===== config.mk =====
export PLATFORM = ihp-sg13g2
export DESIGN_NAME = byte_unstriping
export DESIGN_NICKNAME = d
export VERILOG_FILES = /design/src/rtl/byte_unstriping.sv
export SDC_FILE = /design/constraint.sdc
export NUM_CORES = 1
export LEC_CHECK = 0
export ABC_AREA = 1
export BUFFER_PORTS_ARGS = -buffer_cell sg13g2_buf_2
export CORE_MARGIN = 20
export CORE_UTILIZATION = 35
export CTS_CLUSTER_DIAMETER = 200
export DETAILED_ROUTE_END_ITERATION = 12
export PLACE_DENSITY = 0.57
export SLEW_MARGIN = 15
export SYNTH_ARGS = -nofsm -noshare
export SYNTH_HDL_FRONTEND = slang
export SYNTH_SLANG_ARGS = --single-unit
export TNS_END_PERCENT = 30

===== constraint.sdc =====
create_clock -name CLK -period 2 [get_ports CLK]
set_clock_uncertainty 0.15 [all_clocks]
set_input_delay 0.3 -clock CLK [delete_from_list [all_inputs] [get_ports CLK]]
set_output_delay 0.3 -clock CLK [all_outputs]
set_load 0.005 [all_outputs]

===== src/rtl/byte_unstriping.sv =====
// Four-lane group to byte-stream unstriper with a 2-entry group buffer
// and a PCIe-style STP/SDP..END/EDB framing checker.
module byte_unstriping #(
  parameter int LANES = 4,
  parameter int BITS  = 8
) (
  input  logic            CLK,
  input  logic            RESET,
  input  logic [BITS-1:0] LANE0,
  input  logic [BITS-1:0] LANE1,
  input  logic [BITS-1:0] LANE2,
  input  logic [BITS-1:0] LANE3,
  input  logic            DK_0,
  input  logic            DK_1,
  input  logic            DK_2,
  input  logic            DK_3,
  input  logic            IN_VALID,
  output logic            IN_READY,
  output logic [BITS-1:0] D,
  output logic            DK,
  output logic            D_VALID,
  output logic [1:0]      FRAME,
  output logic            ERR
);

  localparam int unsigned GW = LANES * BITS;

  localparam logic [BITS-1:0] K_STP = BITS'(8'hFB);
  localparam logic [BITS-1:0] K_SDP = BITS'(8'h5C);
  localparam logic [BITS-1:0] K_END = BITS'(8'hFD);
  localparam logic [BITS-1:0] K_EDB = BITS'(8'hFE);
  localparam logic [BITS-1:0] K_COM = BITS'(8'hBC);
  localparam logic [BITS-1:0] K_SKP = BITS'(8'h1C);
  localparam logic [BITS-1:0] K_IDL = BITS'(8'h7C);

  typedef enum logic [1:0] {
    ST_IDLE = 2'd0,
    ST_TLP  = 2'd1,
    ST_DLLP = 2'd2
  } frame_t;

  logic [GW-1:0]    r_buf_d [2];
  logic [LANES-1:0] r_buf_k [2];
  logic             r_wr_ptr;
  logic             r_rd_ptr;
  logic [1:0]       r_count;
  logic [1:0]       r_idx;
  frame_t           r_state;
  logic [BITS-1:0]  r_d;
  logic             r_dk;
  logic             r_dvalid;
  logic             r_err;

  logic [GW-1:0]    w_in_d;
  logic [LANES-1:0] w_in_k;
  logic [GW-1:0]    w_head_d;
  logic [LANES-1:0] w_head_k;
  logic [BITS-1:0]  w_cur_b;
  logic             w_cur_k;
  logic             w_push;
  logic             w_pop;
  logic             w_drop;
  logic             w_err;
  frame_t           w_next;

  assign w_in_d   = {LANE3, LANE2, LANE1, LANE0};
  assign w_in_k   = {DK_3, DK_2, DK_1, DK_0};
  assign IN_READY = (r_count < 2'd2) && !RESET;
  assign w_push   = IN_VALID && IN_READY;
  assign w_pop    = (r_count != 2'd0) && (r_idx == 2'd3);
  assign w_head_d = r_buf_d[r_rd_ptr];
  assign w_head_k = r_buf_k[r_rd_ptr];
  assign w_cur_b  = w_head_d[BITS*int'(r_idx) +: BITS];
  assign w_cur_k  = w_head_k[r_idx];

  assign D       = r_d;
  assign DK      = r_dk;
  assign D_VALID = r_dvalid;
  assign FRAME   = r_state;
  assign ERR     = r_err;

  // Group storage needs no reset: occupancy is tracked by count/pointers.
  always_ff @(posedge CLK) begin
    if (w_push) begin
      r_buf_d[r_wr_ptr] <= w_in_d;
      r_buf_k[r_wr_ptr] <= w_in_k;
    end
  end

  // Framing decode for the slot currently selected by idx.
  always_comb begin
    w_next = r_state;
    w_err  = 1'b0;
    w_drop = w_cur_k && ((w_cur_b == K_SKP) || (w_cur_b == K_IDL));
    if (!w_cur_k) begin
      if (r_state == ST_IDLE) w_err = 1'b1;
    end else begin
      case (w_cur_b)
        K_STP: begin
          w_err  = (r_state != ST_IDLE);
          w_next = ST_TLP;
        end
        K_SDP: begin
          w_err  = (r_state != ST_IDLE);
          w_next = ST_DLLP;
        end
        K_END: begin
          w_err  = (r_state == ST_IDLE);
          w_next = ST_IDLE;
        end
        K_EDB: begin
          w_err  = (r_state != ST_TLP);
          w_next = ST_IDLE;
        end
        K_COM, K_SKP, K_IDL: ;
        default: w_err = 1'b1;
      endcase
    end
  end

  always_ff @(posedge CLK or posedge RESET) begin
    if (RESET) begin
      r_wr_ptr <= 1'b0;
      r_rd_ptr <= 1'b0;
      r_count  <= 2'd0;
      r_idx    <= 2'd0;
      r_state  <= ST_IDLE;
      r_d      <= '0;
      r_dk     <= 1'b0;
      r_dvalid <= 1'b0;
      r_err    <= 1'b0;
    end else begin
      if (w_push) r_wr_ptr <= ~r_wr_ptr;
      if (w_pop)  r_rd_ptr <= ~r_rd_ptr;
      case ({w_push, w_pop})
        2'b10:   r_count <= r_count + 2'd1;
        2'b01:   r_count <= r_count - 2'd1;
        default: r_count <= r_count;
      endcase
      if (r_count != 2'd0) begin
        r_idx    <= r_idx + 2'd1;
        r_d      <= w_cur_b;
        r_dk     <= w_cur_k;
        r_dvalid <= !w_drop;
        r_err    <= w_err && !w_drop;
        if (!w_drop) r_state <= w_next;
      end else begin
        r_idx    <= 2'd0;
        r_dvalid <= 1'b0;
        r_err    <= 1'b0;
      end
    end
  end

endmodule


==> results of run 1 <==
layout by cell type, fill, tap and decap left out, types with 2 or more instances in the layout:
master	netlist	layout
nor3_1	9	9
buf_2	0	60
nor2b_1	5	5
buf_1	17	32
a21oi_1	19	19
nor4_1	2	2
nand3_1	13	13
nand2_2	16	16
nor2_1	49	49
inv_1	59	64
nand3b_1	2	2
nand2b_1	19	19
inv_2	3	3
tiehi	1	72
nand4_1	2	2
nor2_2	11	11
dfrbpq_1	91	91
xnor2_1	3	3
o21ai_1	82	82
nand2_1	148	148
mux2_1	2	2
a21oi_2	2	2
buf_16	4	16
buf_4	3	4
layer usage:
| layer | wire [um] | vias to the layer above |
|---|---|---|
| Metal5 | 0 | - |
| Metal4 | 291 | 0 |
| Metal3 | 7330 | 51 |
| Metal2 | 8460 | 1674 |
| Metal1 | - | 2113 |
synth_stat cells, types with 3 or more instances:
| master | instances | area [um2] |
|---|---|---|
| nand2_1 | 148 | 1070 |
| dfrbpq_1 | 91 | 4460 |
| o21ai_1 | 82 | 744 |
| inv_1 | 59 | 321 |
| nor2_1 | 49 | 356 |
| a21oi_1 | 19 | 172 |
| nand2b_1 | 19 | 172 |
| buf_1 | 17 | 123 |
| nand2_2 | 16 | 174 |
| nand3_1 | 13 | 118 |
| nor2_2 | 11 | 120 |
| nor3_1 | 9 | 81.6 |
| nor2b_1 | 5 | 45.4 |
| buf_16 | 4 | 181 |
| buf_4 | 3 | 43.5 |
| buf_8 | 3 | 70.8 |
| inv_2 | 3 | 21.8 |
| xnor2_1 | 3 | 43.5 |
stage by stage:
| stage | total power, mW | area, um2 | util |
|---|---|---|---|
| final | 7.97 | 10200 | 0.434 |
| after global placement | 6.19 | 9460 | 0.401 |
| after global routing | 8.46 | 10200 | 0.434 |
| after floorplan | 5.72 | 9050 | - |
| after CTS | 8.04 | 10200 | 0.434 |
| after detailed placement | 6.24 | 9460 | 0.401 |
worst max-delay path, delay by kind of cell, from the launching register on:
family / cells / cell delay [ps]
flops: 1 / 270
simple gates: 12 / 910
buf+inv: 3 / 350
worst paths after layout:
check | endpoint | cells past startpoint | slack [ps] | start
max | ERR | 15 | 200 | r_rd_ptr
min | r_buf_d[0][7] | 3 | 40 | LANE0[7]
max reg2reg | ERR | 15 | 200 | r_rd_ptr
min reg2reg | r_buf_d[0][25] | 2 | 140 | r_buf_d[0][25]
max in group asynchronous | D[2] | 3 | 1230 | RESET
min in group asynchronous | ERR | 2 | 190 | RESET
flip-flops by register name, indices dropped and copies added, names as in the netlist:
name      count
r_buf_d      64
D             8
r_buf_k       8
FRAME         2
r_count       2
r_idx         2
DK            1
D_VALID       1
ERR           1
r_rd_ptr      1
r_wr_ptr      1
layout make-up:
| class | count | area (um2) |
|---|---|---|
| inverter | 64 | 372 |
| timing repair buffer | 96 | 835 |
| tie | 72 | 523 |
| fill | 1498 | 13300 |
| sequential | 91 | 4460 |
| multi-input combinational | 387 | 3280 |
| clock inverter | 5 | 27.2 |
| clock buffer | 17 | 749 |
logic make-up (layout without fill, tap and decap cells):
group	after synthesis	count (layout)
buffers and inverters	91	182
AOI/OAI and AO/OA	104	104
muxes	2	2
xor gates and xnor gates	4	4
other	1	72
DFF	91	91
and+or+nand+nor	277	277
power by group:
group | switching (mW) | internal [mW]
logic | 1.36 | 0.877
registers | 0.329 | 3.64
clock network | 0.556 | 1.20
==> flow_summary.yaml, run 1 <==
status:
  status: "finished, violations left"
  violations: "max-fanout violations"
timing:
  hold_ws_ps: 42.3
  hold_viol: 0
  drv_fanout: 1
  drv_slew: 0
  fin_ws_ps: 202
  worst_pin_slew_ps: 329
  setup_tns_ps: 0
  max_slew_margin: 0.869
  clock.fmax_mhz: 556
  setup_viol: 0
  timing.final.crit_share: 0.899
  post-route-min-period_ps: 1800
  rsz0062_at_grt: "no"
synth:
  netlist_area_um2: 8530
  ys_warn_count: 1
  synth.distinct_cells: 29
  yosys.area_share.simple: 0.261
  synthMuxAreaShare: 0.00425
  ys.flop_type: "dfrbpq_1"
  ys_ff_latch: 91
  synth_area_per_cell_um2: 15.0
  synth_compound_area_frac: 0.112
  ys_seq_area_frac: 0.522
  synth-xor-area-share: 0.00680
  synth_comb_area_leader: "simple AND/OR/NAND/NOR gates"
  synth_cells: 570
die:
  die_h_um: 196
  nWellTaps: 0
  core_area_um2: 23600
  start_util: 0.362
  ios: 53
  die_area_um2: 38500
  rows: 40
  dieWidth_um: 196
cts:
  clk_latency_ps: 300
  cts_hold_buf: 0
  htreeDepth: 4
  clock_sinks: 91
  cts_buffers: 17
  cts_tree: "done"
  cts_setup_buffers: 0
  path_clk_slew_ps: 30
  root_buffer: "buf_8"
  clock_path_buffers: 2
  cts_resized: 0
detailed_routing:
  antenna_left: 0
  vias_per_cell: 5.24
  post_drt_wl_per_cell_um: 22.0
  via_count: 3838
  drtPass1Iterations: 4
  drt_wl_total_um: 16100
  drt_iter0_drc: 111
  drc: 0
setup_path:
  arrival_ps: 1830
  crit_chain: "buf_2, buf_2, nor2_1, nor3_1, nor2_1, nand2_2, nand2_2, nor3_2, nand3_1, nand2_1, inv_2, nand3_1, nand2_1, nand2_1, nand2_2"
  critPathCaptureType: "flop"
  crit_fanout: 8
  setup.worst_path.class: "flop to flop"
  critPathLaunchType: "flop"
  critPathMaxStageDelay_ps: 270
  required_ps: 2030
  cp_slowest_cell: "dfrbpq_1"
worst_hold_path:
  hp-class: "primary input to flop"
global_route:
  grt_usage: 0.0576
  busiest_layer: "Metal2"
  use_metal3: 0.0972
  gr-usage-metal2: 0.137
  antenna_found_initial: 0
  grt_use_metal4: 0
  first_global_vias: 4069
  globalRouteOverflowTotal: 0
  grt_max_degree: 17
  grt_pass1_wl_um: 25400
final_layout:
  fin_cells: 732
  drive_above_1_share: 0.158
  fin_nets: 768
  syn2layout_area_growth_pct: 20.0
  diodes: 0
placed_design:
  placed_cells: 710
  io_buffer_count: 52
  dp.final_hpwl_um: 13000
  place_ws_ps: 160
  place.gp.congestion: 0.492
power_and_ir_drop:
  p_leak_nw: 882
  powerDensity_nw_per_um2: 778
  power.ir.vdd_worst_mv: 18.5
job:
  maxCapViolations: 0
(Power assumes the default switching activity.)
==> run 2, diff against run 1 <==
Settings changed: ABC_AREA 1 to default, PLACE_DENSITY 0.57 to 0.58.
==> run 2 against run 1 <==
Net effect: the flow still finishes with violations (max-fanout violations); non-clock buffer count shrank 20; final cell count shrank 40%; worst hold slack gained 8.2 ps; critical path depth shrank 7; die area shrank 7.9%; first-iteration DRC count shrank 36%; critical endpoint unchanged; highest routed layer unchanged.
==> flow_summary.yaml, run 2 <==
synth:
  synth-xor-area-share: 0.0132
  synthMuxAreaShare: 0.302
  netlist_area_um2: 7700
  ys.flop_type: "dfrbpq_1"
  netlist.area_leader.share: 0.579
  yosys.area.top_type: "dfrbpq_1"
  ys_seq_area_frac: 0.579
  synth_compound_area_frac: 0.0203
  synth_most_common_cell: "dfrbpq_1"
  synth.distinct_cells: 30
  synth_area_per_cell_um2: 26.8
  ys_ff_latch: 91
  netlist_top_cells_area: "dfrbpq_1 (58%), mux2_1 (21%), mux4_1 (8.4%)"
  synth_comb_area_leader: "multiplexers"
  ys_warn_count: 1
  yosys.area_share.simple: 0.0453
  synth_cells: 287
  synth_commonest_cells: "dfrbpq_1 (91), mux2_1 (89), mux4_1 (17), nand2_1 (9), nor2_1 (9)"
timing:
  drv_fanout: 1
  clock.fmax_mhz: 554
  drv_slew: 0
  post-route-min-period_ps: 1800
  worst_pin_slew_ps: 246
  setup_viol: 0
  setup_tns_ps: 0
  max_slew_margin: 0.902
  rsz0062_at_grt: "no"
  timing.final.crit_share: 0.902
  hold_viol: 0
setup_path:
  critPathMaxStageDelay_ps: 330
  cpLargestDelayFamily: "simple AND/OR/NAND/NOR gates"
  ff2ff_setup_slack_ps: 200
  arrival_ps: 1830
  critPathCaptureType: "flop"
  crit_chain: "buf_8, mux4_1, mux2_1, nor2b_2, nand4_1, a221oi_1, nand2_1, a21oi_1"
  cp_num_buf_inv: 1
  r2r-end: "ERR"
  crit_fanout: 7
  cp_slowest_cell: "dfrbpq_1"
  reg2regPathDepth: 8
  required_ps: 2030
  r2r-start: "r_idx[1]"
  setup.worst_path.class: "flop to flop"
  critPathLaunchType: "flop"
global_route:
  grt_max_degree: 17
  antenna_found_initial: 0
  grt_pass1_wl_um: 19000
  grt_usage: 0.0483
  globalRouteOverflowTotal: 0
  first_global_vias: 2721
cts:
  path_clk_slew_ps: 30
  root_buffer: "buf_8"
  cts_hold_buf: 0
  cts_tree: "done"
  cts_buffers: 17
  cts_setup_buffers: 0
  clock_sinks: 91
  clk_latency_ps: 300
  htreeDepth: 4
  cts_resized: 0
  clock_path_buffers: 2
detailed_routing:
  wirelength_metal2_um: 6230
  drt_iter0_drc: 71
  drc: 0
  antenna_left: 0
  wl_metal3_um: 5910
  drtPass1Iterations: 4
  vias_per_cell: 5.40
  via_count: 2367
  wl_metal4_um: 64
  drt_wl_total_um: 12200
  post_drt_wl_per_cell_um: 27.9
final_layout:
  fin_nets: 474
  largest_reg_flops: 64
  diodes: 0
  n_fill_cell: 1220
  syn2layout_area_growth_pct: 22.8
  top_register: "r_buf_d"
  drive_above_1_share: 0.194
  final_util: 0.445
  layout_common_cells: "dfrbpq_1 (91), mux2_1 (89), tiehi (72)"
  layout_commonest_cell: "dfrbpq_1"
die:
  die_area_um2: 35500
  nWellTaps: 0
  core_area_um2: 21200
  start_util: 0.362
  die_h_um: 188
  rows: 38
  dieWidth_um: 188
  ios: 53
power_and_ir_drop:
  powerDensity_nw_per_um2: 847
  power.ir.vdd_worst_mv: 9.64
  p_leak_nw: 803
placed_design:
  io_buffer_count: 52
  place.gp.congestion: 0.526
  dp.final_hpwl_um: 9630
worst_hold_path:
  hp-start: "LANE0[0]"
  holdPathStages: 2
  hp-class: "primary input to flop"
  hold_end: "r_buf_d[1][0]"
status:
  status: "finished, violations left"
  violations: "max-fanout violations"
job:
  maxCapViolations: 0
==> run 2: cell count changes after synthesis, moves of 40 or more <==
cell and delta:
inv_1 -53, o21ai_1 -74, nand2_1 -139, mux2_1 +87, nor2_1 -40
==> run 2: cell families (layout without fill, tap and decap cells) <==
| group | after synthesis | in the layout |
|---|---|---|
| simple gates | 39 | 39 |
| flops | 91 | 91 |
| buf+inv | 24 | 104 |
| mux | 109 | 109 |
| xor+xnor | 7 | 7 |
| compound gates | 16 | 16 |
| other cells | 1 | 72 |
==> run 2: metrics by stage <==
stage               power (mW)  cells  area [um2]  hold WS, ps  setup WS (ps)
detailed placement        6.32    416        8680          139            183
global route              8.41    438        9450         30.1           57.3
CTS                       8.10    438        9450         35.7            181
floorplan                 5.86    358        8210          116            112
finish                    8.01    438        9450         50.6            196
global placement          6.28    416        8680          130            220
==> run 2: cell type report <==
type | instances | area (um2) | area share
inverter | 6 | 32.7 | 0.00345
multi-input combinational | 171 | 2930 | 0.310
clock buffer | 17 | 749 | 0.0793
tie | 72 | 523 | 0.0553
timing repair buffer | 76 | 737 | 0.0779
sequential | 91 | 4460 | 0.472
clock inverter | 5 | 27.2 | 0.00288
==> run 2: how the worst max path moves through the flow <==
stage              from             end  depth (start not counted)
2_1_floorplan     RESET  r_buf_d[1][10]                          7
3_3_place_gp   r_idx[0]             ERR                          9
3_5_place_dp   r_idx[1]        FRAME[1]                          9
4_1_cts        r_idx[1]             ERR                          9
5_1_grt        r_idx[1]             ERR                          8
6_report       r_idx[1]             ERR                          8
==> run 2: where the power goes <==
part | internal [mW] | switching, mW
Combinational | 1.38 | 0.832
Sequential | 3.69 | 0.344
Clock | 1.20 | 0.556
==> run 2: per-layer routing <==
metal   vias to the layer above  track usage  share of wire
Metal5                        -            0              0
Metal4                        0            0         0.0052
Metal3                       16       0.0853           0.48
Metal2                      995        0.110           0.51
Metal1                     1356            -              -
==> run 2: worst reg2reg max path: stages (launching register included) <==
cell and delay, ps:
dfrbpq_1 330, buf_8 160, mux4_1 150, mux2_1 180
nor2b_2 150, nand4_1 220, a221oi_1 200, nand2_1 80
a21oi_1 60
==> run 3, diff against run 2 <==
Settings changed: CORE_UTILIZATION 35 to 46, PLACE_DENSITY 0.58 to 0.67, SETUP_SLACK_MARGIN from default to 0.3.
==> run 3 against run 2 <==
Net effect: the run still ends with max-fanout violations unresolved; worst setup slack better by 190 ps; sequential share of layout area fell by 1.3 points; total power fell by 6.7%; combinational power increased by 7%; non-clock buffer count increased by 40; first-iteration DRC count increased by 17%; worst hold slack lost 35 ps; die area down 19%; count of clock-buffer cells in the layout unchanged; fmax up 12%.
==> flow_summary.yaml, run 3 (synthesized netlist as in run 2, its figures left out) <==
placed_design:
  post_dp_cell_area_um2: 8640
  io_buffer_count: 52
  dp.final_hpwl_um: 9100
  place.gp.congestion: 0.500
timing:
  clock.fmax_mhz: 620
  hold_viol: 0
  drv_slew: 0
  timing.final.crit_share: 0.807
  setup_tns_ps: 0
  drv_fanout: 1
  worst_pin_slew_ps: 235
  max_slew_margin: 0.906
  rsz0062_at_grt: "no"
  post-route-min-period_ps: 1610
  setup_viol: 0
detailed_routing:
  wl_metal4_um: 252
  post_drt_wl_per_cell_um: 25.2
  vias_per_cell: 5.47
  antenna_left: 0
  drtPass1Iterations: 4
  top_layer: "Metal4"
  wirelength_metal2_um: 6350
  drt_wl_total_um: 12100
  via_count: 2613
  drt_iter0_drc: 83
  drc: 0
  wl_metal3_um: 5460
power_and_ir_drop:
  powerDensity_nw_per_um2: 768
  power.ir.vdd_worst_mv: 6.41
  p_leak_nw: 474
setup_path:
  crit_fanout: 8
  r2r-end: "ERR"
  crit_end: "ERR"
  critPathMaxStageDelay_ps: 250
  cp_num_buf_inv: 2
  critPathLaunchType: "flop"
  arrival_ps: 1680
  required_ps: 2060
  r2r-start: "r_idx[0]"
  reg2regPathDepth: 9
  crit_start: "r_idx[0]"
  cpLargestDelayFamily: "multiplexers"
  cp.depth: 9
  critPathCaptureType: "flop"
  ff2ff_setup_slack_ps: 390
  crit_chain: "buf_16, mux4_1, mux2_2, nor2b_2, nand4_1, buf_1, o21ai_1, nand2_1, a21oi_1"
  cp_slowest_cell: "mux4_1"
  setup.worst_path.class: "flop to flop"
die:
  core_area_um2: 16100
  nWellTaps: 0
  ios: 53
  die_h_um: 169
  die_area_um2: 28700
  rows: 33
  start_util: 0.478
  dieWidth_um: 169
global_route:
  grt_pass1_wl_um: 18900
  antenna_found_initial: 0
  globalRouteOverflowTotal: 0
  first_global_vias: 2874
  grt_usage: 0.0594
  grt_max_degree: 17
cts:
  clock_path_buffers: 2
  clk_latency_ps: 340
  root_buffer: "buf_4"
  clock_sinks: 91
  path_clk_slew_ps: 30
  htreeDepth: 4
  cts_tree: "done"
  cts_buffers: 17
status:
  status: "finished, violations left"
  violations: "max-fanout violations"
job:
  maxCapViolations: 0
final_layout:
  drive_above_1_share: 0.197
  largest_reg_flops: 64
  top_register: "r_buf_d"
  seq_area_um2: 4460
  n_fill_cell: 774
  syn2layout_area_growth_pct: 26.4
  final_area_um2: 9730
  fin_nets: 514
  multi_input_area_um2: 2940
  diodes: 0
  layout_common_cells: "dfrbpq_1 (88), mux2_1 (88), tiehi (72)"
worst_hold_path:
  hp-class: "primary input to flop"
==> run 3: worst register-to-register path, stage by stage (launching register included) <==
cell	delay (ps)
dfrbpq_2	230
buf_16	100
mux4_1	260
mux2_2	180
nor2b_2	70
nand4_1	140
buf_1	110
o21ai_1	120
nand2_1	70
a21oi_1	60
==> run 3: layout make-up <==
type	instances	share of cell area
Sequential cell	91	0.459
Multi-Input combinational cell	171	0.302
Timing Repair Buffer	116	0.139
Tie cell	72	0.0537
Clock buffer	17	0.0403
Inverter	6	0.00354
Clock inverter	5	0.00280
==> run 3: power breakdown <==
part / switching [mW] / total [mW] / internal (mW)
sequential: 0.349 / 4.04 / 3.69
combinational: 0.866 / 2.36 / 1.50
clock: 0.449 / 1.06 / 0.611
==> run 3: worst min-delay path by stage <==
stage / slack (ps) / startpoint / cells past startpoint / endpoint
floorplan: 120 / r_wr_ptr / 1 / r_wr_ptr
global placement: 130 / r_wr_ptr / 1 / r_wr_ptr
detailed placement: 130 / r_wr_ptr / 1 / r_wr_ptr
CTS: 0.7 / LANE3[0] / 2 / r_buf_d[0][24]
global route: 1 / LANE3[0] / 2 / r_buf_d[0][24]
finish: 20 / LANE1[2] / 2 / r_buf_d[1][10]
==> run 3: what timing repair did <==
| action | CTS | global route |
|---|---|---|
| pin swaps | 0 | 2 |
| setup buffers | 3 | 5 |
| resized for setup | 1 | 14 |
| hold endpoints to repair | 27 | 22 |
| hold buffers | 18 | 14 |
| setup endpoints to repair | 3 | 3 |
==> run 3: routing by layer <==
layer,global-route usage,up-vias
Metal3,0.0966,41
Metal4,0,0
Metal5,0,-
Metal1,-,1440
Metal2,0.147,1132
==> run 3: metrics by stage <==
stage / worst slack, ps / util / std cells / hold WS (ps) / power (mW)
2_1_floorplan: 303 / - / 358 / 116 / 5.86
3_3_place_gp: 261 / 0.536 / 416 / 128 / 6.24
3_5_place_dp: 216 / 0.536 / 416 / 132 / 6.28
4_1_cts: 288 / 0.582 / 459 / 0.719 / 7.38
5_1_grt: 290 / 0.604 / 478 / 1.40 / 7.82
6_report: 386 / 0.604 / 478 / 15.8 / 7.47
